$ cat src/rtl/vga_fb_pkg.sv
// vga_fb_pkg: shared widths and grant encoding for the frame-buffer arbiter.
package vga_fb_pkg;

  localparam int FB_ADDR_W = 19;  // 640x480 = 307200 words
  localparam int FB_DATA_W = 16;  // one pixel word
  localparam int STAT_W    = 16;  // width of the optional statistics counters

  // Bit 1 set means "a write owns the RAM this cycle", so the registered
  // grant state drives mem_wren straight from a flop.
  typedef enum logic [1:0] {
    GNT_NONE     = 2'd0,
    GNT_DISP     = 2'd1,
    GNT_WR       = 2'd2,
    GNT_FORCE_WR = 2'd3
  } grant_e;

endpackage

$ cat src/rtl/vga_fb_arbiter_if.sv
// vga_fb_arbiter_if: display read port and writer port of the frame-buffer
// arbiter. master = requesters (scanout + draw), slave = the arbiter.
interface vga_fb_arbiter_if #(
  parameter int ADDR_W = 19,
  parameter int DATA_W = 16
);
  logic              disp_req;
  logic [ADDR_W-1:0] disp_addr;
  logic              disp_ready;
  logic              disp_rvalid;
  logic [DATA_W-1:0] disp_rdata;

  logic              wr_valid;
  logic [ADDR_W-1:0] wr_addr;
  logic [DATA_W-1:0] wr_data;
  logic              wr_ready;

  modport master (
    output disp_req, disp_addr, wr_valid, wr_addr, wr_data,
    input  disp_ready, disp_rvalid, disp_rdata, wr_ready
  );

  modport slave (
    input  disp_req, disp_addr, wr_valid, wr_addr, wr_data,
    output disp_ready, disp_rvalid, disp_rdata, wr_ready
  );
endinterface

$ cat src/rtl/fb_rd_tag_pipe.sv
// fb_rd_tag_pipe: valid-only shift register that marks when a display read
// accepted DEPTH cycles earlier has its data on mem_q.
module fb_rd_tag_pipe #(
  parameter int DEPTH = 3  // RAM_LAT + 1, so always >= 2
) (
  input  logic clock,
  input  logic reset_n,
  input  logic accept,
  output logic rvalid
);

  logic [DEPTH-1:0] vld_sr;

  // Shift one accept tag per cycle; reset drops every in-flight read.
  // NOTE: sequential state uses <= so every flop samples pre-edge values.
  always_ff @(posedge clock or negedge reset_n) begin
    if (!reset_n) vld_sr <= '0;
    else          vld_sr <= {vld_sr[DEPTH-2:0], accept};
  end

  assign rvalid = vld_sr[DEPTH-1];

endmodule

$ cat src/rtl/vga_fb_arbiter.sv
// vga_fb_arbiter: shares one single-port frame-buffer RAM between the VGA
// scanout (reads) and the draw path (writes). Display has priority but the
// writer is forced in after MAX_DISP_RUN consecutive display grants.
// Optional statistics counters: define VGA_FB_ARB_STATS_EN.
module vga_fb_arbiter
  import vga_fb_pkg::*;
#(
  parameter int ADDR_W       = FB_ADDR_W,
  parameter int DATA_W       = FB_DATA_W,
  parameter int RAM_LAT      = 2,  // 1..4
  parameter int MAX_DISP_RUN = 8   // >= 1
) (
  input  logic              clock,
  input  logic              reset_n,
  vga_fb_arbiter_if.slave   bus,
  output logic [ADDR_W-1:0] mem_addr,
  output logic [DATA_W-1:0] mem_data,
  output logic              mem_wren,
  input  logic [DATA_W-1:0] mem_q
`ifdef VGA_FB_ARB_STATS_EN
  ,
  input  logic              stat_clr,
  output logic [STAT_W-1:0] stat_wr_stall,
  output logic [STAT_W-1:0] stat_forced
`endif
);

  localparam int              CNT_W   = $clog2(MAX_DISP_RUN + 1);
  localparam logic [CNT_W-1:0] RUN_MAX = CNT_W'(MAX_DISP_RUN);

  grant_e           gnt_q, gnt_d;
  logic [CNT_W-1:0] starve_cnt, starve_d;
  logic             disp_win, wr_win;

  // Arbitration and next grant / starvation count from the live requests.
  // NOTE: every output of this block gets a default first, so no latches.
  always_comb begin
    gnt_d    = GNT_NONE;
    starve_d = starve_cnt;
    disp_win = bus.disp_req && (!bus.wr_valid || (starve_cnt < RUN_MAX));
    wr_win   = bus.wr_valid && !disp_win;

    if (disp_win)    gnt_d = GNT_DISP;
    else if (wr_win) gnt_d = bus.disp_req ? GNT_FORCE_WR : GNT_WR;

    if (!bus.wr_valid || wr_win)              starve_d = '0;
    else if (disp_win && starve_cnt < RUN_MAX) starve_d = starve_cnt + 1'b1;
  end

  assign bus.disp_ready = disp_win;
  assign bus.wr_ready   = wr_win;

  // Grant state and starvation counter registers.
  always_ff @(posedge clock or negedge reset_n) begin
    if (!reset_n) begin
      gnt_q      <= GNT_NONE;
      starve_cnt <= '0;
    end else begin
      gnt_q      <= gnt_d;
      starve_cnt <= starve_d;
    end
  end

  // Write enable is the "write" bit of the registered grant state.
  assign mem_wren = gnt_q[1];

  // Registered RAM address/data; both hold when nobody is granted.
  // NOTE: these are plain datapath registers, not a memory array, so they
  // get a defined reset value for a clean first RAM cycle.
  always_ff @(posedge clock or negedge reset_n) begin
    if (!reset_n) begin
      mem_addr <= '0;
      mem_data <= '0;
    end else if (disp_win) begin
      mem_addr <= bus.disp_addr;
    end else if (wr_win) begin
      mem_addr <= bus.wr_addr;
      mem_data <= bus.wr_data;
    end
  end

  fb_rd_tag_pipe #(.DEPTH(RAM_LAT + 1)) u_rd_tag_pipe (
    .clock   (clock),
    .reset_n (reset_n),
    .accept  (disp_win),
    .rvalid  (bus.disp_rvalid)
  );

  // Read data passes straight through; disp_rvalid qualifies it.
  assign bus.disp_rdata = mem_q;

`ifdef VGA_FB_ARB_STATS_EN
  logic [STAT_W-1:0] stall_q, forced_q;

  // Saturating stall / forced-slot counters; clear beats increment.
  always_ff @(posedge clock or negedge reset_n) begin
    if (!reset_n) begin
      stall_q  <= '0;
      forced_q <= '0;
    end else if (stat_clr) begin
      stall_q  <= '0;
      forced_q <= '0;
    end else begin
      if (bus.wr_valid && !wr_win && stall_q != '1) stall_q  <= stall_q + 1'b1;
      if (gnt_d == GNT_FORCE_WR && forced_q != '1)  forced_q <= forced_q + 1'b1;
    end
  end

  assign stat_wr_stall = stall_q;
  assign stat_forced   = forced_q;
`endif

endmodule

$ cat src/flat_wrapper.sv
// flat-port wrapper written by rule: the top's interface ports become plain ports
module vga_fb_arbiter_flat import vga_fb_pkg::*;
#(
  parameter int ADDR_W       = FB_ADDR_W,
  parameter int DATA_W       = FB_DATA_W,
  parameter int RAM_LAT      = 2,         
  parameter int MAX_DISP_RUN = 8          
)
  (clock, reset_n, mem_addr, mem_data, mem_wren, mem_q, bus_disp_req, bus_disp_addr, bus_wr_valid, bus_wr_addr, bus_wr_data, bus_disp_ready, bus_disp_rvalid, bus_disp_rdata, bus_wr_ready);
  vga_fb_arbiter_if #(.ADDR_W(ADDR_W), .DATA_W(DATA_W)) bus_i ();
  input  logic clock;
  input  logic reset_n;
  output logic [ADDR_W-1:0] mem_addr;
  output logic [DATA_W-1:0] mem_data;
  output logic mem_wren;
  input  logic [DATA_W-1:0] mem_q;
  input wire logic [$bits(bus_i.disp_req)-1:0] bus_disp_req;
  input wire logic [$bits(bus_i.disp_addr)-1:0] bus_disp_addr;
  input wire logic [$bits(bus_i.wr_valid)-1:0] bus_wr_valid;
  input wire logic [$bits(bus_i.wr_addr)-1:0] bus_wr_addr;
  input wire logic [$bits(bus_i.wr_data)-1:0] bus_wr_data;
  output wire logic [$bits(bus_i.disp_ready)-1:0] bus_disp_ready;
  output wire logic [$bits(bus_i.disp_rvalid)-1:0] bus_disp_rvalid;
  output wire logic [$bits(bus_i.disp_rdata)-1:0] bus_disp_rdata;
  output wire logic [$bits(bus_i.wr_ready)-1:0] bus_wr_ready;
  assign bus_i.disp_req = bus_disp_req;
  assign bus_i.disp_addr = bus_disp_addr;
  assign bus_i.wr_valid = bus_wr_valid;
  assign bus_i.wr_addr = bus_wr_addr;
  assign bus_i.wr_data = bus_wr_data;
  assign bus_disp_ready = bus_i.disp_ready;
  assign bus_disp_rvalid = bus_i.disp_rvalid;
  assign bus_disp_rdata = bus_i.disp_rdata;
  assign bus_wr_ready = bus_i.wr_ready;
  vga_fb_arbiter #(.ADDR_W(ADDR_W), .DATA_W(DATA_W), .RAM_LAT(RAM_LAT), .MAX_DISP_RUN(MAX_DISP_RUN)) u_core (.clock(clock), .reset_n(reset_n), .bus(bus_i), .mem_addr(mem_addr), .mem_data(mem_data), .mem_wren(mem_wren), .mem_q(mem_q));
endmodule
$ cat config.mk
export PLATFORM = asap7
export DESIGN_NAME = vga_fb_arbiter_flat
export DESIGN_NICKNAME = d
export VERILOG_FILES = /design/src/rtl/vga_fb_pkg.sv /design/src/rtl/vga_fb_arbiter_if.sv /design/src/rtl/fb_rd_tag_pipe.sv /design/src/rtl/vga_fb_arbiter.sv /design/src/flat_wrapper.sv
export SDC_FILE = /design/constraint.sdc
export NUM_CORES = 1
export LEC_CHECK = 0
export BUFFER_PORTS_ARGS = -buffer_cell BUFx2_ASAP7_75t_R
export CAP_MARGIN = 10
export CORE_ASPECT_RATIO = 0.6
export CORE_MARGIN = 1
export CORE_UTILIZATION = 47
export CORNER = TC
export DETAILED_ROUTE_END_ITERATION = 8
export GPL_TIMING_DRIVEN = 0
export HOLD_SLACK_MARGIN = 15.0
export PLACE_DENSITY = 0.91
export SETUP_SLACK_MARGIN = 10.0
export SLEW_MARGIN = 20
export SYNTH_ARGS = -nofsm -noshare
export SYNTH_HDL_FRONTEND = slang
export SYNTH_SLANG_ARGS = --single-unit
$ cat constraint.sdc
# times in ps, capacitances in fF
create_clock -name clock -period 220 [get_ports clock]
set_input_delay 11 -clock clock [delete_from_list [all_inputs] [get_ports clock]]
set_output_delay 11 -clock clock [all_outputs]
set_load 2 [all_outputs]
==> impl_metrics.csv, run 1 <==
group,metric,value,unit
power,max-vdd-ir-drop,6.92,mV
run_status,status,"finished, final reports clean",
timing,period_minus_slack,215,ps
timing,finalClockSkew,4.66,ps
global_routing,grt_pass1_wl,1.44,mm
global_routing,grt_pass1_vias,3204,
cts,cts-buffers-inserted,5,
timing,relSlewSlack,36.7,%
synthesis,ys_warn_count,1,
route,drc_errors,0,
cts,ctsLongestPathBuffers,2,
timing,finalSetupViolCount,0,
setup_path,worstReg2RegEnd,"u_core.mem_data[10]",
route,routedWlPerCell,1.71,µm
synthesis,async_flop_share,100,%
timing,report.final.slew_viol_count,0,
route,dr.pass1.iters,4,
layout,mostFrequentLayoutCell,"BUFx2",
timing,hold_viol,0,
place,place.gp.congestion,0.541,
setup_path,critPathLaunchType,"register",
layout,area_growth,76.2,%
job,cap_violations,0,
floorplan,coreArea,65.4,µm²
timing,setup_slack,5.41,ps
synthesis,synth.avg_cell_area,0.142,µm²
place,dpl.hpwl,599,µm
setup_path,worstSetupPathType,"reg -> reg",
synthesis,yosysSeqAreaShare,51.7,%
setup_path,worst_ep_arrival_time,253,ps
synthesis,yosys_most_used_dff,"DFFASRHQNx1",
worst_hold_path,hp-class,"in -> async",
synthesis,syn_inst,222,
route,antenna_left,0,
global_routing,grt_max_degree,44,
route,first_iter_violations,89,
setup_path,r2r-start,"u_core.starve_cnt[3]",
place,post-place-ws,6.04,ps
setup_path,required,259,ps
layout,drive_gt1_share,63.9,%
cts,htreeDepth,2,
place,numPortBuffers,111,
power,power_density,10000,mW/mm²
route,m4_length,133,µm
timing,min_period_over_period,97.5,%
route,wirelength,1.01,mm
floorplan,floorplan.die.width,12.6,µm
route,wl_m3,500,µm
power,p_total,0.556,mW
synthesis,netlist_area,31.5,µm²
global_routing,grt_usage,10.7,%
timing,tightest_slew,203,ps
layout,layout_common_cells,"BUFx2, DFFASRHQNx1, TIEHIx1",
floorplan,ios,129,
synthesis,ys_ff_latch,43,
timing,fmax,4660,MHz
floorplan,die_h,8.35,µm
cts,clkTransAtPathRegs,38,ps
setup_path,path_max_fanout,10,
route,wl_m2,309,µm
layout,fin_nets,618,
timing,rsz0062_at_grt,"yes",
setup_path,ff2ff_path_depth,6,
power,power_frac_comb,38.3,%
cts,clk_latency,54,ps
layout,diodes,0,
route,via_per_inst,5.87,
synthesis,synth_cell_types,27,
layout,final_util,85.0,%
timing,holdWs,13.5,ps
route,vias,3467,
power,p_sw,0.178,mW
cts,clock_sinks,43,
floorplan,rows,23,
timing,tns,0,ps
global_routing,grt_overflow,0,
power,p_seq_share,39.7,%
floorplan,die_area,105,µm²
floorplan,start_util,48.2,%
power,power.internal,0.377,mW
setup_path,critPathCaptureType,"register",
setup_path,reg2reg_slack,5,ps
power,swShare,32.1,%
power,p_leak,40.2,nW
cts,cts_tree,"done",
power,clkPwrFrac,22.0,%
cts,clock_tree.root_cell,"BUFx2",
==> cells in the mapped netlist, types with 2 or more instances <==
cell type / n / share of area [%]
AND2x2: 12 / 3.3
AND3x1: 3 / 0.83
AO21x1: 24 / 6.7
AO21x2: 16 / 5.2
AO221x1: 5 / 2.3
AO221x2: 2 / 1.0
AO32x1: 12 / 4.4
BUFx2: 21 / 4.9
BUFx4f: 2 / 0.74
BUFx6f: 4 / 1.8
DFFASRHQNx1: 43 / 52
INVx1: 41 / 5.7
NAND2x1: 2 / 0.55
NOR2x1: 21 / 5.8
OA211x2: 2 / 0.74
==> flip-flops by register name, summed over array words and instances, names as in the netlist <==
name and cells:
u_core.mem_addr 19, u_core.mem_data 16, u_core.starve_cnt 4, u_core.u_rd_tag_pipe.vld_sr 3
u_core.gnt_q 1
==> critical path: stages (launching register included) <==
cell and delay [ps]:
DFFASRHQNx1 69, AND2x4 27, NOR2x2 11, BUFx3 30, BUFx6f 27, NOR2x1 15
AO21x2 19
==> logic make-up after synthesis <==
logic type / count (synthesis) / share of synthesized area, %
XOR/XNOR: 1 / 0.509
other: 1 / 0.139
AO/OA/AOI/OAI: 63 / 21.0
flip-flops: 43 / 51.7
AND/OR/NAND/NOR: 43 / 12.3
buffers and inverters: 71 / 14.3
==> stage by stage <==
step	area (µm²)	instances
CTS	51.5	536
detailed placement	42.8	421
global route	55.6	591
finish	55.6	591
floorplan	33.4	264
global placement	42.8	421
==> worst max-delay path by stage <==
| stage | from | depth (start not counted) | slack [ps] | to |
|---|---|---|---|---|
| 2_1_floorplan | u_core.starve_cnt[3] | 4 | 22 | u_core.mem_addr[11] |
| 3_3_place_gp | u_core.starve_cnt[3] | 4 | 7 | u_core.mem_addr[2] |
| 3_5_place_dp | u_core.starve_cnt[3] | 4 | 6 | u_core.mem_addr[2] |
| 4_1_cts | u_core.starve_cnt[3] | 4 | 6 | bus_wr_ready |
| 5_1_grt | u_core.starve_cnt[3] | 6 | 0.3 | u_core.mem_data[10] |
| 6_report | u_core.starve_cnt[3] | 6 | 5 | u_core.mem_data[10] |
==> metal layers <==
| metal | track usage [%] | share of wire (%) | vias up |
|---|---|---|---|
| M1 | - | - | 1303 |
| M2 | 22.4 | 31 | 1745 |
| M3 | 21.5 | 50 | 335 |
| M4 | 4.20 | 13 | 84 |
| M5 | 4.36 | 6.4 | 0 |
| M6 | 0 | 0 | 0 |
| M7 | 0 | 0 | - |
==> final cells by class <==
type | instances | area, µm²
Tie cell | 43 | 1.88
Inverter | 42 | 1.90
Timing Repair Buffer | 275 | 20.2
Buffer | 27 | 2.52
Sequential cell | 43 | 16.3
Tap cell | 46 | 1.34
Multi-Input combinational cell | 107 | 10.7
Fill cell | 268 | 9.83
Clock buffer | 8 | 0.714
==> power by group through the flow <==
stage	logic, mW	clock network, mW	registers [mW]
CTS	0.191	0.123	0.220
global placement	0.157	0	0.226
finish	0.213	0.122	0.220
global route	0.222	0.129	0.221
detailed placement	0.159	0	0.226
floorplan	0.0986	0	0.224
==> repair_timing <==
item	in CTS	in global routing
pin swaps	1	1
hold endpoints to repair	82	35
setup endpoints to repair	29	24
cloned	0	0
setup buffers	6	0
resized for setup	2	4
hold buffers	102	56
(Power assumes the default switching activity.)
==> inputs of run 2 (changes only) <==
--- a/config.mk
+++ b/config.mk
@@ -7,14 +7,16 @@
 export LEC_CHECK = 0
 export BUFFER_PORTS_ARGS = -buffer_cell BUFx2_ASAP7_75t_R
 export CAP_MARGIN = 10
+export CELL_PAD_IN_SITES_DETAIL_PLACEMENT = 0
+export CELL_PAD_IN_SITES_GLOBAL_PLACEMENT = 1
 export CORE_ASPECT_RATIO = 0.6
 export CORE_MARGIN = 1
-export CORE_UTILIZATION = 47
+export CORE_UTILIZATION = 35
 export CORNER = TC
 export DETAILED_ROUTE_END_ITERATION = 8
 export GPL_TIMING_DRIVEN = 0
 export HOLD_SLACK_MARGIN = 15.0
-export PLACE_DENSITY = 0.91
+export PLACE_DENSITY = 0.9
 export SETUP_SLACK_MARGIN = 10.0
 export SLEW_MARGIN = 20
 export SYNTH_ARGS = -nofsm -noshare
==> run 2 against run 1 <==
  * Critical path type is now reg -> out
  * Maximum frequency is 1.1% higher
  * Sequential cell count stayed put
  * Sequential power hardly changed
==> impl_metrics.csv, run 2 (synthesis gave the netlist of run 1 again) <==
group,metric,value,unit
route,routedWlPerCell,1.66,µm
place,place.gp.congestion,0.548,
route,dr.pass1.iters,4,
cts,clock_tree.root_cell,"BUFx4",
setup_path,worstSetupPathType,"reg -> out",
timing,tns,0,ps
place,numPortBuffers,111,
floorplan,ios,129,
layout,largest_registers,"u_core.mem_addr: 19 flops, u_core.mem_data: 16 flops, u_core.starve_cnt: 4 flops",
floorplan,die_h,9.35,µm
floorplan,start_util,36.8,%
setup_path,worst_ep_arrival_time,201,ps
run_status,status,"finished, final reports clean",
timing,fmax,4710,MHz
cts,ctsLongestPathBuffers,2,
setup_path,r2r-start,"u_core.starve_cnt[3]",
cts,htreeDepth,2,
global_routing,grt_usage,8.38,%
cts,clock_sinks,43,
floorplan,coreArea,85.7,µm²
cts,cts-buffers-inserted,5,
timing,setup_slack,7.83,ps
cts,clk_latency,57,ps
route,antenna_left,0,
job,cap_violations,0,
floorplan,rows,26,
route,first_iter_violations,83,
route,m4_length,115,µm
timing,min_period_over_period,96.4,%
layout,layout_common_cells,"BUFx2, DFFASRHQNx1, TIEHIx1",
route,drc_errors,0,
global_routing,grt_pass1_wl,1.43,mm
layout,mostFrequentLayoutCell,"BUFx2",
setup_path,critPathLaunchType,"register",
layout,diodes,0,
power,p_leak,40.5,nW
layout,largest_reg_flops,19,
timing,rsz0062_at_grt,"yes",
timing,finalClockSkew,3.70,ps
worst_hold_path,hp-class,"in -> async",
setup_path,critPathCaptureType,"primary output",
power,power_density,10300,mW/mm²
timing,finalSetupViolCount,0,
timing,tightest_slew,196,ps
layout,top_register,"u_core.mem_addr",
route,via_per_inst,5.65,
timing,relSlewSlack,38.8,%
global_routing,grt_overflow,0,
route,wirelength,988,µm
timing,period_minus_slack,212,ps
floorplan,die_area,133,µm²
timing,report.final.slew_viol_count,0,
cts,clkTransAtPathRegs,25,ps
global_routing,grt_max_degree,44,
timing,hold_viol,0,
layout,stdcell_count,595,
route,vias,3363,
cts,cts_tree,"done",
place,dpl.hpwl,625,µm
setup_path,startpoint,"u_core.starve_cnt[3]",
layout,fillCellCount,465,
layout,final_util,65.2,%
place,post-place-ws,4.45,ps
setup_path,path_max_fanout,2,
route,wl_m3,457,µm
place,placed_cells,427,
global_routing,grt_pass1_vias,3113,
floorplan,floorplan.die.width,14.3,µm
layout,fin_nets,616,
power,max-vdd-ir-drop,2.84,mV
setup_path,required,209,ps
layout,drive_gt1_share,63.7,%
route,wl_m2,346,µm
layout,area_growth,77.1,%
-- run 2: critical path, stage by stage (launching register included) --
cell         delay [ps]
DFFASRHQNx1          67
BUFx3                25
OA21x2               30
BUFx6f               21
-- run 2: report_power, final --
| group | switching, mW | internal, mW |
|---|---|---|
| Sequential | 0.0144 | 0.207 |
| Clock | 0.0739 | 0.0691 |
| Combinational | 0.0902 | 0.121 |
| Total | 0.178 | 0.397 |
-- run 2: worst paths after layout --
path	slack, ps	cells after the start	endpoint
setup / recovery	8	3	bus_disp_ready
hold reg to reg	46	1	u_core.u_rd_tag_pipe.vld_sr[2]
setup reg to reg	8	6	u_core.mem_data[4]
max in group asynchronous	161	3	u_core.mem_addr[11]
min in group clock	15	4	u_core.mem_addr[3]
hold / removal	15	3	u_core.u_rd_tag_pipe.vld_sr[0]
-- run 2: layout make-up --
cell class | count | area (µm²) | share of cell area, %
buffer | 27 | 2.55 | 4.57
clock buffer | 8 | 0.860 | 1.54
inverter | 42 | 1.90 | 3.39
multi-input combinational | 107 | 10.7 | 19.1
sequential | 43 | 16.3 | 29.2
tap | 52 | 1.52 | 2.71
tie | 43 | 1.88 | 3.37
timing repair buffer | 273 | 20.2 | 36.1
-- run 2: metal layers --
layer / track usage, % / part of all wire (%) / vias to the layer above
M7: 0 / 0 / -
M6: 0 / 0 / 0
M5: 3.85 / 7.0 / 0
M4: 4.73 / 12 / 83
M3: 15.5 / 46 / 270
M2: 17.2 / 35 / 1711
M1: - / - / 1299
-- run 2: per-stage QoR --
stage          instance area, µm²  power, mW  hold slack, ps
2_1_floorplan                33.4      0.323           -10.2
3_3_place_gp                 43.0      0.384            35.5
5_1_grt                      55.9      0.591            15.2
6_report                     55.9      0.575            14.7
3_5_place_dp                 43.0      0.385            35.9
4_1_cts                      51.8      0.557           -7.20
-- run 2: what timing repair did --
action / in CTS / in global routing
endpoints found under the hold margin: 82 / 35
setup endpoints to repair: 31 / 31
resized for setup: 5 / 4
pin swaps: 1 / 1
setup buffers: 6 / 0
hold buffers: 102 / 54
==> inputs of run 3 (changes only) <==
--- a/config.mk
+++ b/config.mk
@@ -14,7 +14,7 @@
 export CORE_UTILIZATION = 35
 export CORNER = TC
 export DETAILED_ROUTE_END_ITERATION = 8
-export GPL_TIMING_DRIVEN = 0
+export GPL_TIMING_DRIVEN = 1
 export HOLD_SLACK_MARGIN = 15.0
 export PLACE_DENSITY = 0.9
 export SETUP_SLACK_MARGIN = 10.0
==> run 3 against run 2 <==
  * The run now ends with setup timing unresolved
  * Sequential share of layout area up 0.75 points
  * Critical path depth up 1
  * Routed wire length down 2.7%
  * Clock skew down 0.58 ps
  * Final area down 2.5%
  * Register-to-register slack worse by 5 ps
  * Combinational power down 3%
  * Global-route usage down 0.58 points
  * Final cell count down 5.4%
  * First-iteration DRC count down 2.4%
  * Maximum frequency down 3.6%
  * Sequential power about the same
  * Critical path type unchanged
  * Largest power group unchanged
==> impl_metrics.csv, run 3 (synthesis gave the netlist of run 1 again) <==
group,metric,value,unit
layout,fin_nets,584,
layout,diodes,0,
timing,relSlewSlack,35.9,%
timing,min_period_over_period,100,%
setup_path,slowest_delay,70,ps
route,drc_errors,0,
timing,rsz0062_at_grt,"yes",
route,wirelength,961,µm
run_status,status,"finished with violations",
route,dr.pass1.iters,4,
setup_path,worstSetupPathType,"reg -> out",
layout,largest_reg_flops,19,
setup_path,path_max_fanout,2,
layout,drive_gt1_share,61.8,%
floorplan,ios,129,
route,antenna_left,0,
setup_path,path_cells,"AND2x4 > NOR2x2 > BUFx12f > BUFx6f",
layout,layout_common_cells,"BUFx2, DFFASRHQNx1, TIEHIx1",
power,clkPwrFrac,25.2,%
setup_path,critPathCaptureType,"primary output",
place,placed_cells,388,
floorplan,die_h,9.35,µm
layout,multiInputGateArea,10.8,µm²
route,vias,3276,
power,p_seq_share,39.0,%
power,power.internal,0.393,mW
worst_hold_path,hp-class,"in -> async",
cts,cts-buffers-inserted,5,
route,routedWlPerCell,1.71,µm
timing,finalSetupViolCount,1,
global_routing,grt_usage,7.81,%
layout,mostFrequentLayoutCell,"BUFx2",
cts,htreeDepth,2,
power,swShare,30.9,%
timing,hold_viol,0,
setup_path,cp_slowest_cell,"DFFASRHQNx1",
global_routing,grt_max_degree,44,
timing,tightest_slew,205,ps
floorplan,coreArea,85.7,µm²
power,p_sw,0.176,mW
layout,largest_registers,"u_core.mem_addr: 19 flops, u_core.mem_data: 16 flops, u_core.starve_cnt: 4 flops",
setup_path,critPathLaunchType,"register",
place,dpl.hpwl,536,µm
cts,clock_sinks,43,
floorplan,floorplan.die.width,14.3,µm
route,via_per_inst,5.82,
place,place.gp.congestion,0.545,
route,first_iter_violations,81,
power,max-vdd-ir-drop,3.51,mV
timing,setup_slack,-0.0271,ps
layout,area_growth,72.7,%
cts,cts_tree,"done",
floorplan,die_area,133,µm²
layout,stdcell_count,563,
place,post-place-ws,16.3,ps
timing,report.final.slew_viol_count,0,
layout,final_util,63.6,%
job,cap_violations,0,
layout,fillCellCount,436,
global_routing,grt_overflow,0,
power,power_frac_comb,35.8,%
layout,top_register,"u_core.mem_addr",
power,power_density,10500,mW/mm²
layout,register_area,16.3,µm²
place,numPortBuffers,96,
cts,ctsLongestPathBuffers,2,
setup_path,required,209,ps
cts,clock_tree.root_cell,"BUFx4",
setup_path,worst_ep_arrival_time,209,ps
floorplan,start_util,36.8,%
power,p_leak,40.5,nW
run_status,violations,"setup timing",
global_routing,grt_pass1_vias,2794,
cts,clkTransAtPathRegs,26,ps
global_routing,grt_pass1_wl,1.33,mm
timing,period_minus_slack,220,ps
timing,fmax,4540,MHz
cts,clk_latency,56,ps
timing,finalClockSkew,3.11,ps
floorplan,rows,26,
run 3: changes by cell type in the layout (fill, tap and decap cells not counted):
cell     before  now
BUFx2       286  252
BUFx4f        2    0
NOR2x1       21   19
NOR2x2        1    3
BUFx12f       0    6
BUFx3         5    6
BUFx8         1    0
BUFx6f        8    6
run 3: cell type report:
| type | count | share of cell area [%] |
|---|---|---|
| Timing Repair Buffer | 268 | 38.9 |
| Sequential cell | 43 | 29.9 |
| Multi-Input combinational cell | 107 | 19.8 |
| Inverter | 42 | 3.48 |
| Tie cell | 43 | 3.45 |
| Tap cell | 52 | 2.78 |
| Clock buffer | 8 | 1.58 |
run 3: through the flow:
stage | hold WS [ps] | power, mW | setup TNS, ps | area [µm²]
finish | 11.0 | 0.570 | -0.0271 | 54.5
global route | 15.2 | 0.588 | -9.51 | 54.5
CTS | -6.21 | 0.543 | 0 | 49.0
detailed placement | 22.0 | 0.369 | 0 | 39.9
global placement | 22.0 | 0.367 | 0 | 39.9
floorplan | -10.2 | 0.323 | 0 | 33.4
run 3: worst paths after layout:
kind                                             endpoint  slack (ps)                      startpoint  cells past startpoint
max                                          bus_wr_ready       -0.03            u_core.starve_cnt[3]                      4
min                        u_core.u_rd_tag_pipe.vld_sr[0]          11                         reset_n                      3
max reg2reg                            u_core.mem_addr[0]           3            u_core.starve_cnt[3]                      5
min reg2reg                u_core.u_rd_tag_pipe.vld_sr[1]          46  u_core.u_rd_tag_pipe.vld_sr[0]                      1
max in group asynchronous              u_core.mem_addr[5]         158                         reset_n                      3
min in group clock                     u_core.mem_addr[3]          16                    bus_disp_req                      3
run 3: power by group through the flow:
stage	registers (mW)	clock network, mW	logic [mW]
2_1_floorplan	0.224	0	0.0986
3_3_place_gp	0.226	0	0.141
3_5_place_dp	0.226	0	0.142
4_1_cts	0.221	0.145	0.176
5_1_grt	0.223	0.151	0.213
6_report	0.222	0.144	0.204
run 3: critical path: cells and delay by family (launching register included):
kind,cells,cell delay (ps)
buf+inv,2,36
simple gates,2,44
flops,1,70
run 3: metal layers:
layer	global-route usage, %	vias up	routed length, µm
M1	-	1235	-
M2	17.7	1709	347
M3	14.2	246	443
M4	3.77	82	118
M5	2.61	4	52
M6	0.0947	0	0
M7	0	-	0
run 3: what timing repair did:
action,in CTS,in global routing
cloned,2,4
hold endpoints to repair,82,35
setup endpoints to repair,2,37
gates resized for setup,8,20
hold buffers,101,55
pin swaps,1,3
setup buffers,5,0
